### config.mk
export PLATFORM = asap7
export DESIGN_NAME = trng_top
export DESIGN_NICKNAME = d
export VERILOG_FILES = /design/src/rtl/trng_top.sv
export SDC_FILE = /design/constraint.sdc
export NUM_CORES = 1
export LEC_CHECK = 0
export BUFFER_PORTS_ARGS = -buffer_cell BUFx3_ASAP7_75t_R
export CORE_UTILIZATION = 49
export CORNER = TC
export DETAILED_ROUTE_END_ITERATION = 8
export GPL_ROUTABILITY_DRIVEN = 0
export PLACE_DENSITY_LB_ADDON = 0.05
export SYNTH_ARGS = -nofsm -noshare
export SYNTH_HDL_FRONTEND = slang
export SYNTH_SLANG_ARGS = --single-unit
### constraint.sdc
# times in ps, capacitances in fF
create_clock -name clk -period 490 [get_ports clk]
set_input_delay 49 -clock clk [delete_from_list [all_inputs] [get_ports clk]]
set_output_delay 49 -clock clk [all_outputs]
set_load 0.5 [all_outputs]
### src/rtl/trng_top.sv
// Random-bit generator: four LFSR "oscillators" XOR-combined, sampled at a divided
// rate, screened by a repetition-count health test and debiased (von Neumann).
module trng_top #(
    parameter int unsigned SAMPLE_DIV = 4,
    parameter int unsigned REP_LIMIT  = 16
) (
    input  logic clk,
    input  logic rst,
    input  logic enable,
    output logic random_bit,
    output logic random_valid
);

    localparam logic [7:0] DivLast = 8'(SAMPLE_DIV - 1);
    localparam logic [7:0] RepLim  = 8'(REP_LIMIT);

    logic [12:0] s13_q, s13_d;
    logic [14:0] s15_q, s15_d;
    logic [16:0] s17_q, s17_d;
    logic [18:0] s19_q, s19_d;

    logic [7:0] div_q, div_d;
    logic       last_raw_q, last_raw_d;
    logic [7:0] rep_cnt_q, rep_cnt_d;
    logic       fail_q, fail_d;
    logic       has_first_q, has_first_d;
    logic       first_q, first_d;
    logic       random_bit_q, random_bit_d;
    logic       random_valid_q, random_valid_d;

    logic raw;
    logic strobe;

    // Free-running Fibonacci LFSRs; they ignore enable so entropy keeps evolving.
    always_comb begin
        s13_d = {s13_q[11:0], s13_q[12] ^ s13_q[11] ^ s13_q[10] ^ s13_q[7]};
        s15_d = {s15_q[13:0], s15_q[14] ^ s15_q[13]};
        s17_d = {s17_q[15:0], s17_q[16] ^ s17_q[13]};
        s19_d = {s19_q[17:0], s19_q[18] ^ s19_q[17] ^ s19_q[16] ^ s19_q[13]};
        raw   = s13_q[12] ^ s15_q[14] ^ s17_q[16] ^ s19_q[18];
    end

    // Sample-rate divider; held at zero while disabled so each run starts a fresh period.
    always_comb begin
        strobe = enable && (div_q == DivLast);
        div_d  = 8'd0;
        if (enable && (div_q != DivLast)) begin
            div_d = div_q + 8'd1;
        end
    end

    // Repetition-count health test with a sticky fail flag.
    always_comb begin
        last_raw_d = last_raw_q;
        rep_cnt_d  = rep_cnt_q;
        fail_d     = fail_q;
        if (strobe) begin
            if (raw == last_raw_q) begin
                rep_cnt_d = (rep_cnt_q == 8'hff) ? rep_cnt_q : rep_cnt_q + 8'd1;
            end else begin
                rep_cnt_d = 8'd1;
            end
            last_raw_d = raw;
            if (rep_cnt_d >= RepLim) begin
                fail_d = 1'b1;
            end
        end
    end

    // Von Neumann debiaser; fail_d gates the strobe that trips the health test too.
    always_comb begin
        has_first_d    = has_first_q;
        first_d        = first_q;
        random_bit_d   = random_bit_q;
        random_valid_d = 1'b0;
        if (!enable) begin
            has_first_d = 1'b0;
        end else if (strobe) begin
            if (!has_first_q) begin
                has_first_d = 1'b1;
                first_d     = raw;
            end else begin
                has_first_d = 1'b0;
                if ((raw != first_q) && !fail_d) begin
                    random_bit_d   = first_q;
                    random_valid_d = 1'b1;
                end
            end
        end
    end

    // State registers with asynchronous active-high reset.
    always_ff @(posedge clk or posedge rst) begin
        if (rst) begin
            s13_q          <= '1;
            s15_q          <= '1;
            s17_q          <= '1;
            s19_q          <= '1;
            div_q          <= 8'd0;
            last_raw_q     <= 1'b0;
            rep_cnt_q      <= 8'd0;
            fail_q         <= 1'b0;
            has_first_q    <= 1'b0;
            first_q        <= 1'b0;
            random_bit_q   <= 1'b0;
            random_valid_q <= 1'b0;
        end else begin
            s13_q          <= s13_d;
            s15_q          <= s15_d;
            s17_q          <= s17_d;
            s19_q          <= s19_d;
            div_q          <= div_d;
            last_raw_q     <= last_raw_d;
            rep_cnt_q      <= rep_cnt_d;
            fail_q         <= fail_d;
            has_first_q    <= has_first_d;
            first_q        <= first_d;
            random_bit_q   <= random_bit_d;
            random_valid_q <= random_valid_d;
        end
    end

    assign random_bit   = random_bit_q;
    assign random_valid = random_valid_q;

endmodule

# After elaboration in Yosys (flattened, before gate mapping)
# Index checks and enable logic that the tools add are counted.
# totals
regBits	86
word_cells	52
# classes
addsub	2
order_cmp	1
eq_ne	6
mux	13
bitwise	12
reduce_logical	6
# ops
operator	count
$mux 8	4
$add 8x1->8 const B	2
$xor 1x1->1	11
$mux 1	9
$eq 8x2->1 const B	1
$eq 8x8->1 const B	1
$ge 8x5->1 const B	1
$ne 8x2->1 const B	1
$reduce_and 4->1	1
$logic_and 1x1->1	3
$reduce_and 3->1	1
$ne 2x1->1 const B	1
$eq 1x1->1	1
$logic_not 1->1	1
$ne 1x1->1	1
$not 1->1	1

# Longest topological paths before layout
# Gate-level depths: netlist of run 1.
# logic_depth
ltp_word	15
depth_mapped	6
depth_no_buf	5

# Worst setup path before layout of run 1
# Ideal clock, no wire load.
# synth_timing
path_kind	flip-flop to flip-flop
startpoint	register div_q[0]
endpoint	register rep_cnt_q[6]
setup_ps	26.2
arrival_ps	241.7
required_time_ps	463.8
setup_slack_ps	222.1
path_stages_with_launch	7
n_path_buf	2
synth_period_minus_slack_ps	267.9
path_cell_list	DFFASRHQNx1 OR2x2 OR5x1 BUFx3 BUFx6f OR3x1 AOI21x1
# synth_between
elab_chain_len	2
# synth_rtl
item	line	source
from (decl)	22	logic [7:0] div_q, div_d;
from (signal assigned)	112	div_q <= div_d;
$eq 8x2->1	45	strobe = enable && (div_q == DivLast);
$logic_and 1x1->1	45	
to (signal assigned)	114	rep_cnt_q <= rep_cnt_d;
to (decl)	24	logic [7:0] rep_cnt_q, rep_cnt_d;
# Every way passes these cells.
# A chain may end at the register's enable or synchronous reset.

# Worst setup path in the final report of run 1
# layout_timing
startpoint	register div_q[0]
endpoint	register random_bit_q (netlist: random_bit)
# layout_between
elab_chain_len	6
# layout_rtl
item	line	source
$eq 8x2->1 *	45	
$logic_and 1x1->1 *	45	
$mux 1	57	if (strobe) begin
$logic_not 1->1	84	if ((raw != first_q) && !fail_d) begin
$logic_and 1x1->1	84	
$reduce_and 4->1 (no source line) *	n/a	
to (signal assigned)	118	random_bit_q <= random_bit_d;
to (decl)	28	logic random_bit_q, random_bit_d;
# Every way passes the cells marked *; elsewhere a longest branch is shown, timed or not.

==> results_dict.tcl, run 1 <==
set metrics [dict create \
    status "completed" \
    switchingPower_w 0.0001135 \
    m4WireLength_um 31 \
    combPwrFrac_pct 15.4 \
    yosysMostFrequentCell "DFFASRHQNx1" \
    route.m3.wl_um 279 \
    drtAntennaViolNets 0 \
    wl_m2_um 240 \
    setup-tns-final_ps 0 \
    ios 5 \
    io_buffers 4 \
    yosysWarnings 1 \
    finalSetupViolations 0 \
    num_antenna_cells 0 \
    dr.first_iter.drc_count 111 \
    die-area_um2 137.6 \
    clk_latency_ps 67 \
    syn_area_um2 46.41 \
    hold_ws_ps 16.18 \
    critPathRequiredTime_ps 536 \
    cts_buffers 9 \
    via_per_inst 5.502 \
    criticalPathCategory "flip-flop to flip-flop" \
    synth_common_cells "DFFASRHQNx1, INVx1, AND2x2, NAND2x1, OR3x1" \
    area_growth_pct 15.99 \
    fin_crit_sh_pct 66.40 \
    wl_um 562 \
    clock.fmax_ghz 3.073 \
    synth_ff_type "DFFASRHQNx1" \
    synth_cell_types 27 \
    skew_ps 7.074 \
    initial_utilization_pct 50.81 \
    irDropWorstVdd_mv 2.565 \
    end_kind "flip-flop" \
    yosysTopAreaCellShare_pct 70.25 \
    path_cells "OR2x2, OR5x1, OR2x2, AO211x2, AOI22x1" \
    ys_ff_latch 86 \
    yosysTopAreaCell "DFFASRHQNx1" \
    p_int_w 0.0001948 \
    crit_top_cell "OR2x2" \
    wl_per_cell_um 1.313 \
    clk_path_buf_depth 2 \
    fp.dieH_um 11.73 \
    tritoncts "done" \
    gr-total-overflow 0 \
    cpPeakStageDelay_ps 98 \
    slew_headroom_pct 35.64 \
    dp.final_hpwl_um 361.6 \
    tightest_slew_ps 206.0 \
    grt_pass1_wl_mm 1.012 \
    p_leak_nw 28.83 \
    nets 356 \
    clock_power_share_pct 34.2 \
    finalHoldViolCount 0 \
    swShare_pct 36.82 \
    postCtsSetupBuffers 0 \
    htree_num_levels 3 \
    cp_max_fo 17 \
    top_layer "M5" \
    synthCells 254 \
    drc 0 \
    core_area_um2 91.34 \
    layout_min_cycle_time_ps 325.4 \
    rsz0062_at_grt "no" \
    cts.sinks 86 \
    pwr-share-seq_pct 50.4 \
    firstDrtPassIters 4 \
    drive_above_1_share_pct 16.48 \
    arrival_ps 372 \
    syn_area_per_cell_um2 0.1827 \
    die_x_um 11.73 \
    seq_area_frac_synth_pct 70.25 \
    clk_pin_slew_ps 41 \
    num_vias 2355 \
    ys_top_cells_by_area "DFFASRHQNx1, INVx1, XOR2x2" \
    power_density_mw_per_mm2 5728 \
    crit_path_start_kind "flip-flop" \
    critPathBufInv 0 \
    grt_max_degree 52 \
    hold_path.class "primary input to flip-flop" \
    async_reset_ff_share_pct 100.0 \
    root_buffer "BUFx2" \
    rows 35 \
    max_cap_viol_count 0 \
    grt_usage_pct 5.691 \
    grt_pass1_vias 2242 \
    critPathTopFamily "simple AND/OR/NAND/NOR gates" \
    slowest_stage "OR5x1" \
    maxSlewViolCount 0 \
]
==> metal layers <==
metal,GRT usage (%),up-vias
M6,0,0
M2,13.26,1396
M4,2.028,13
M3,11.11,81
M7,0,-
M1,-,865
M5,1.735,0
==> tightest hold or removal path, stage by stage <==
cell and delay (ps):
BUFx2 15, BUFx3 20, AND2x2 21
==> cells by family after synthesis <==
kind of cell,synth area share [%]
buffers and inverters,7.352
AO/OA/AOI/OAI,5.058
other,0.09425
AND/OR/NAND/NOR,10.93
XOR/XNOR,6.315
flip-flops,70.25
==> stage by stage <==
step	util, %	cell area (µm²)	power [W]	cells	setup slack [ps]
detailed placement	57.35	52.39	0.0002078	411	170.1
global placement	57.35	52.39	0.0002071	411	172.7
CTS	58.93	53.83	0.0003112	428	163.7
global route	58.93	53.83	0.0003211	428	152.6
finish	58.93	53.83	0.0003083	428	164.6
floorplan	-	50.13	0.0002012	339	3.921
==> final cells by class <==
| type | instances | area [µm²] |
|---|---|---|
| tap | 70 | 2.041 |
| multi-input combinational | 93 | 10.35 |
| clock inverter | 4 | 0.3645 |
| clock buffer | 12 | 1.006 |
| sequential | 86 | 32.60 |
| fill | 506 | 37.51 |
| timing repair buffer | 6 | 0.5686 |
| tie | 86 | 3.762 |
| inverter | 71 | 3.135 |
==> power groups by stage <==
stage	Clock, W	Combinational, W	Sequential, W
after floorplan	0	0.0000434	0.000158
after global routing	0.000114	0.0000508	0.000157
after CTS	0.000108	0.0000477	0.000155
after global placement	0	0.0000471	0.000160
after detailed placement	0	0.0000474	0.000160
final	0.000105	0.0000475	0.000155
==> what timing repair did <==
item	in CTS	in global routing
hold buffers	1	0
setup endpoints to repair	0	0
resized for setup	0	0
endpoints found under the hold margin	5	0
==> registers in the layout (all words and copies together), names as in the netlist <==
name	flops
div_q	8
fail_q	1
first_q	1
has_first_q	1
last_raw_q	1
random_bit	1
random_valid	1
rep_cnt_q	8
s13_q	13
s15_q	15
s17_q	17
s19_q	19
==> worst paths after layout <==
kind | from | end | slack (ps) | cells after the start
max in group asynchronous | rst | s19_q[5] | 340 | 3
max reg2reg | div_q[0] | random_bit | 165 | 5
min | enable | has_first_q | 16 | 3
min in group asynchronous | rst | div_q[0] | 26 | 2
max | div_q[0] | random_bit | 165 | 5
min reg2reg | s19_q[2] | s19_q[3] | 38 | 1
==> layout by cell type (no fill, tap or decap), drive strengths merged <==
master     instances
OR3                9
OR2                4
TIEHI             86
DFFASRHQN         86
INV               75
BUF               18
AOI21              3
AND5               3
AND3               5
XOR2               9
OA21               6
AND4               2
AO21               3
OR4                6
NAND2              9
NOR2               6
AO211              1
OAI21              5
XNOR2              9
AOI22              2
OR5                2
AND2               9
Power figures use the tool's default switching activity.
==> run 2, diff against run 1 <==
ABC_AREA = 1   (was not set)
clock period = 290 ps   (was 490 ps; I/O delays follow)
==> run 2 against run 1 <==
Effect of this change:
- final cell count up 16%
- first-iteration DRC count is 50% lower
- routed wire length is 14% higher
- final area grew 12%
- clock power is 95% higher
- die area rose by 7.3%
- count of clock-buffer cells in the layout is 3 higher
- critical endpoint unchanged
- largest power group unchanged
- highest routed layer unchanged
==> results_dict.tcl, run 2 <==
set metrics [dict create \
    layout_min_cycle_time_ps 280.1 \
    tritoncts "done" \
    io_buffers 4 \
    rows 37 \
    synth_comb_area_leader "simple AND/OR/NAND/NOR gates" \
    wl_m2_um 257 \
    nets 419 \
    crit_path_start_kind "flip-flop" \
    largest_reg_flops 19 \
    p_leak_nw 36.59 \
    die_x_um 12.15 \
    initial_utilization_pct 50.08 \
    ys_ff_latch 86 \
    fillers 533 \
    wl_per_cell_um 1.289 \
    synth_fa_ha_area_share_pct 0 \
    clk_latency_ps 66 \
    grt_usage_pct 5.917 \
    hold_ws_ps 12.79 \
    synth_xor_area_share_pct 5.137 \
    yosysTopAreaCellShare_pct 64.53 \
    synthSimpleGateAreaFrac_pct 16.19 \
    maxSlewViolCount 0 \
    htree_num_levels 3 \
    synth_compound_area_share_pct 6.320 \
    holdPathStages 4 \
    seq_area_frac_synth_pct 64.53 \
    clk_path_buf_depth 2 \
    regMostFlops "s19_q" \
    hold_path.class "primary input to flip-flop" \
    finalSetupViolations 0 \
    hold_end "div_q[0]" \
    die-area_um2 147.7 \
    wl_um 638 \
    async_reset_ff_share_pct 100.0 \
    core_area_um2 100.9 \
    dp.final_hpwl_um 450 \
    synthCells 296 \
    cts_buffers 9 \
    drtAntennaViolNets 0 \
    reg2reg_slack_ps 10 \
    crit_start "s17_q[16]" \
    slew_headroom_pct 61.71 \
    m4WireLength_um 34 \
    synth_cell_types 27 \
    synth_common_cells "DFFASRHQNx1, INVx1, NAND2x1, NOR2x1, XOR2x2" \
    setup-tns-final_ps 0 \
    p_total_w 0.0005321 \
    tightest_slew_ps 122.5 \
    multi_input_area_um2 14.16 \
    dr.first_iter.drc_count 55 \
    clk_pin_slew_ps 39 \
    yosysTopAreaCell "DFFASRHQNx1" \
    ios 5 \
    clock.fmax_ghz 3.570 \
    num_antenna_cells 0 \
    firstDrtPassIters 3 \
    syn_area_per_cell_um2 0.1707 \
    synth_ff_type "DFFASRHQNx1" \
    fin_crit_sh_pct 96.60 \
    irDropWorstVdd_mv 3.238 \
    grt_max_degree 34 \
    grt_pass1_wl_mm 1.125 \
    yosysMostFrequentCell "DFFASRHQNx1" \
    post-place-ws_ps 9.147 \
    arrival_ps 328 \
    min_from "enable" \
    cp_max_fo 4 \
    root_buffer "BUFx2" \
    r2r_cells 9 \
    status "completed" \
    via_per_inst 5.240 \
    drive_above_1_share_pct 19.24 \
    end_kind "flip-flop" \
    criticalPathCategory "flip-flop to flip-flop" \
    final_cell_mix "DFFASRHQNx1, TIEHIx1, INVx1" \
    register_area_um2 32.60 \
    yosysWarnings 1 \
    num_vias 2594 \
    cts.sinks 86 \
    gr-total-overflow 0 \
    stdcell_count 495 \
    r2r_end "random_bit" \
    max_cap_viol_count 0 \
    grt_pass1_vias 2434 \
    reg2reg_from "s17_q[16]" \
    skew_ps 6.405 \
    fin_ws_ps 9.874 \
    dp.cells 468 \
    drc 0 \
    finalHoldViolCount 0 \
    fp.dieH_um 12.15 \
    critPathRequiredTime_ps 338 \
    syn_area_um2 50.52 \
    top_regs "s19_q (19), s17_q (17), s15_q (15)" \
    ys_top_cells_by_area "DFFASRHQNx1, INVx1, NAND2x1" \
    power_density_mw_per_mm2 8806 \
    route.m3.wl_um 328 \
    area_growth_pct 19.60 \
    rsz0062_at_grt "no" \
]
[run 2: power by group]
group | total [W] | switching (W) | internal [W] | leakage [nW]
combinational | 0.000101 | 0.0000643 | 0.0000363 | 22.2
sequential | 0.000226 | 0.0000121 | 0.000214 | 12.4
clock | 0.000205 | 0.000111 | 0.0000940 | 2.01
total | 0.000532 | 0.000188 | 0.000344 | 36.6
[run 2: timing repair]
item	in CTS	in global routing
endpoints found under the hold margin	32	0
setup buffers	0	7
resized for setup	0	2
hold buffers	4	0
setup endpoints to repair	0	3
[run 2: final cells by class]
type / instances / area share [%]
timing repair buffer: 25 / 3.716
clock inverter: 1 / 0.1448
inverter: 86 / 6.322
sequential: 86 / 53.96
multi-input combinational: 122 / 23.43
tap: 74 / 3.571
clock buffer: 15 / 2.630
tie: 86 / 6.226
[run 2: worst max-delay path by stage]
stage | end | slack [ps] | cells after the start
floorplan | random_bit | 19 | 10
global placement | random_bit | 14 | 9
detailed placement | random_bit | 9 | 9
CTS | random_bit | 3 | 9
global route | random_bit | 0.9 | 9
finish | random_bit | 10 | 9
[run 2: cell families after synthesis]
group	after synthesis
AND/OR/NAND/NOR	78
buffers and inverters	87
AO/OA/AOI/OAI	28
other	1
flip-flops	86
XOR/XNOR	16
[run 2: per-layer routing]
| layer | track usage [%] | share of wire [%] |
|---|---|---|
| M4 | 1.451 | 5.3 |
| M2 | 13.76 | 40 |
| M5 | 2.613 | 2.8 |
| M7 | 0 | 0 |
| M3 | 11.51 | 51 |
| M6 | 0 | 0 |
[run 2: metrics by stage]
stage / util (%) / instance area (µm²)
2_1_floorplan: - / 54.25
3_3_place_gp: 57.15 / 57.65
3_5_place_dp: 57.15 / 57.65
4_1_cts: 59.10 / 59.62
5_1_grt: 59.89 / 60.42
6_report: 59.89 / 60.42
[run 2: critical path, cell delays in order, from the launching register on]
cell and delay, ps:
DFFASRHQNx1 76, XOR2x2 49, NOR2x1 17, OAI21x1 28, INVx2 12, OAI21x1 21
NOR2x2 16, NOR2x2 15, AOI21x1 15, NOR2x2 12
==> run 3, diff against run 2 <==
CAP_MARGIN = 20   (was not set)
CORE_ASPECT_RATIO = 1.25   (was not set)
==> run 3 against run 2 <==
Effect of this change:
- largest cell class unchanged
- non-clock buffer count is 1 lower
- via count is 1.1% lower
- maximum frequency is 0.79% lower
- worst hold slack worse by 9.0 ps
- largest power group unchanged
- die area is 0.17% higher
- worst setup slack worse by 2.2 ps
- final area hardly changed
- total power is 0.48% higher
- register-to-register slack worse by 2 ps
- critical endpoint unchanged
==> results_dict.tcl, run 3 (same netlist as run 2, synthesis figures left out) <==
set metrics [dict create \
    irDropWorstVdd_mv 2.829 \
    critPathRequiredTime_ps 336 \
    grt_pass1_wl_mm 1.087 \
    maxSlewViolCount 0 \
    grt_usage_pct 5.756 \
    via_per_inst 5.110 \
    htree_num_levels 3 \
    clk_path_buf_depth 2 \
    fillers 531 \
    final_area_um2 60.43 \
    slew_headroom_pct 57.81 \
    status "completed" \
    cp_max_fo 4 \
    crit_path_start_kind "flip-flop" \
    dpl-instance-area_um2 58.06 \
    clk_pin_slew_ps 26 \
    drtAntennaViolNets 0 \
    tightest_slew_ps 135.0 \
    post-route-util_pct 60.54 \
    arrival_ps 328 \
    clock.fmax_ghz 3.542 \
    dp.cells 478 \
    end_kind "flip-flop" \
    ios 5 \
    r2r_cells 9 \
    layout_min_cycle_time_ps 282.3 \
    io_buffers 4 \
    p_leak_nw 36.37 \
    finalHoldViolCount 0 \
    dr.first_iter.drc_count 29 \
    hold_ws_ps 3.749 \
    wl_um 626 \
    grt_pass1_vias 2494 \
    initial_utilization_pct 50.61 \
    rows 41 \
    dp.final_hpwl_um 441.6 \
    cts_buffers 9 \
    cts_resized 0 \
    tritoncts "done" \
    num_antenna_cells 0 \
    max_cap_viol_count 0 \
    skew_ps 4.299 \
    finalSetupViolations 0 \
    hold_path.class "primary input to asynchronous set/reset pin" \
    drive_above_1_share_pct 18.57 \
    cts.sinks 86 \
    stdcell_count 502 \
    largest_reg_flops 19 \
    area_growth_pct 19.62 \
    nets 418 \
    top_regs "s19_q (19), s17_q (17), s15_q (15)" \
    final_cell_mix "DFFASRHQNx1, TIEHIx1, INVx1" \
    register_area_um2 32.60 \
    regMostFlops "s19_q" \
    core_area_um2 99.83 \
    fin_crit_sh_pct 97.36 \
    multi_input_area_um2 13.97 \
    drc 0 \
    firstDrtPassIters 3 \
    root_buffer "BUFx4" \
    power_density_mw_per_mm2 8846 \
    die_x_um 11.08 \
    grt_max_degree 34 \
    p_total_w 0.0005346 \
    gr-total-overflow 0 \
    criticalPathCategory "flip-flop to flip-flop" \
    clk_latency_ps 64 \
    num_vias 2565 \
    fp.dieH_um 13.35 \
    die-area_um2 147.9 \
    wl_per_cell_um 1.247 \
]
run 3: changes by cell type in the layout (fill, tap and decap cells not counted), sizes merged:
cell and change:
INV +3, BUF -4
run 3: critical path, cell delays in order (launching register included):
cell and delay (ps):
DFFASRHQNx1 73, XOR2x2 51, NOR2x1 18, OAI21x1 29, INVx2 12, OAI21x1 22, NOR2x2 17, NOR2x2 15
AOI21x1 15, NOR2x2 12
run 3: metrics by stage:
| step | setup TNS [ps] | setup slack (ps) |
|---|---|---|
| after floorplan | 0 | 18.51 |
| after global placement | 0 | 14.48 |
| after detailed placement | 0 | 8.092 |
| after CTS | 0 | 5.031 |
| after global routing | -0.3285 | -0.3285 |
| final | 0 | 7.654 |
run 3: area by class of cell:
class / count / share of cell area, %
Clock buffer: 12 / 2.268
Clock inverter: 4 / 0.5790
Inverter: 86 / 6.321
Tap cell: 82 / 3.957
Sequential cell: 86 / 53.94
Timing Repair Buffer: 24 / 3.595
Tie cell: 86 / 6.224
Multi-Input combinational cell: 122 / 23.11
run 3: worst paths after layout:
check | start | end | slack, ps
setup reg to reg | s13_q[12] | random_bit | 8
hold reg to reg | s13_q[6] | s13_q[7] | 42
hold / removal | rst | last_raw_q | 4
max in group asynchronous | rst | s13_q[4] | 173
setup / recovery | s13_q[12] | random_bit | 8
min in group clk | enable | div_q[0] | 18
run 3: metal layers:
layer	vias up	wire length (µm)	global-route usage (%)
M2	1457	248	12.67
M4	14	38	2.021
M1	1007	-	-
M5	0	15	2.150
M7	-	0	0
M6	0	0	0
M3	87	324	11.57
run 3: what timing repair did:
action | 4_1_cts | 5_1_grt
setup buffers | 0 | 5
hold buffers | 3 | 0
setup endpoints to repair | 0 | 2
hold endpoints to repair | 4 | 0
run 3: power by group:
part	internal [W]	total (W)	switching, W
logic	0.0000352	0.0000976	0.0000623
clock network	0.0000920	0.000210	0.000118
registers	0.000215	0.000227	0.0000121
total	0.000342	0.000535	0.000192
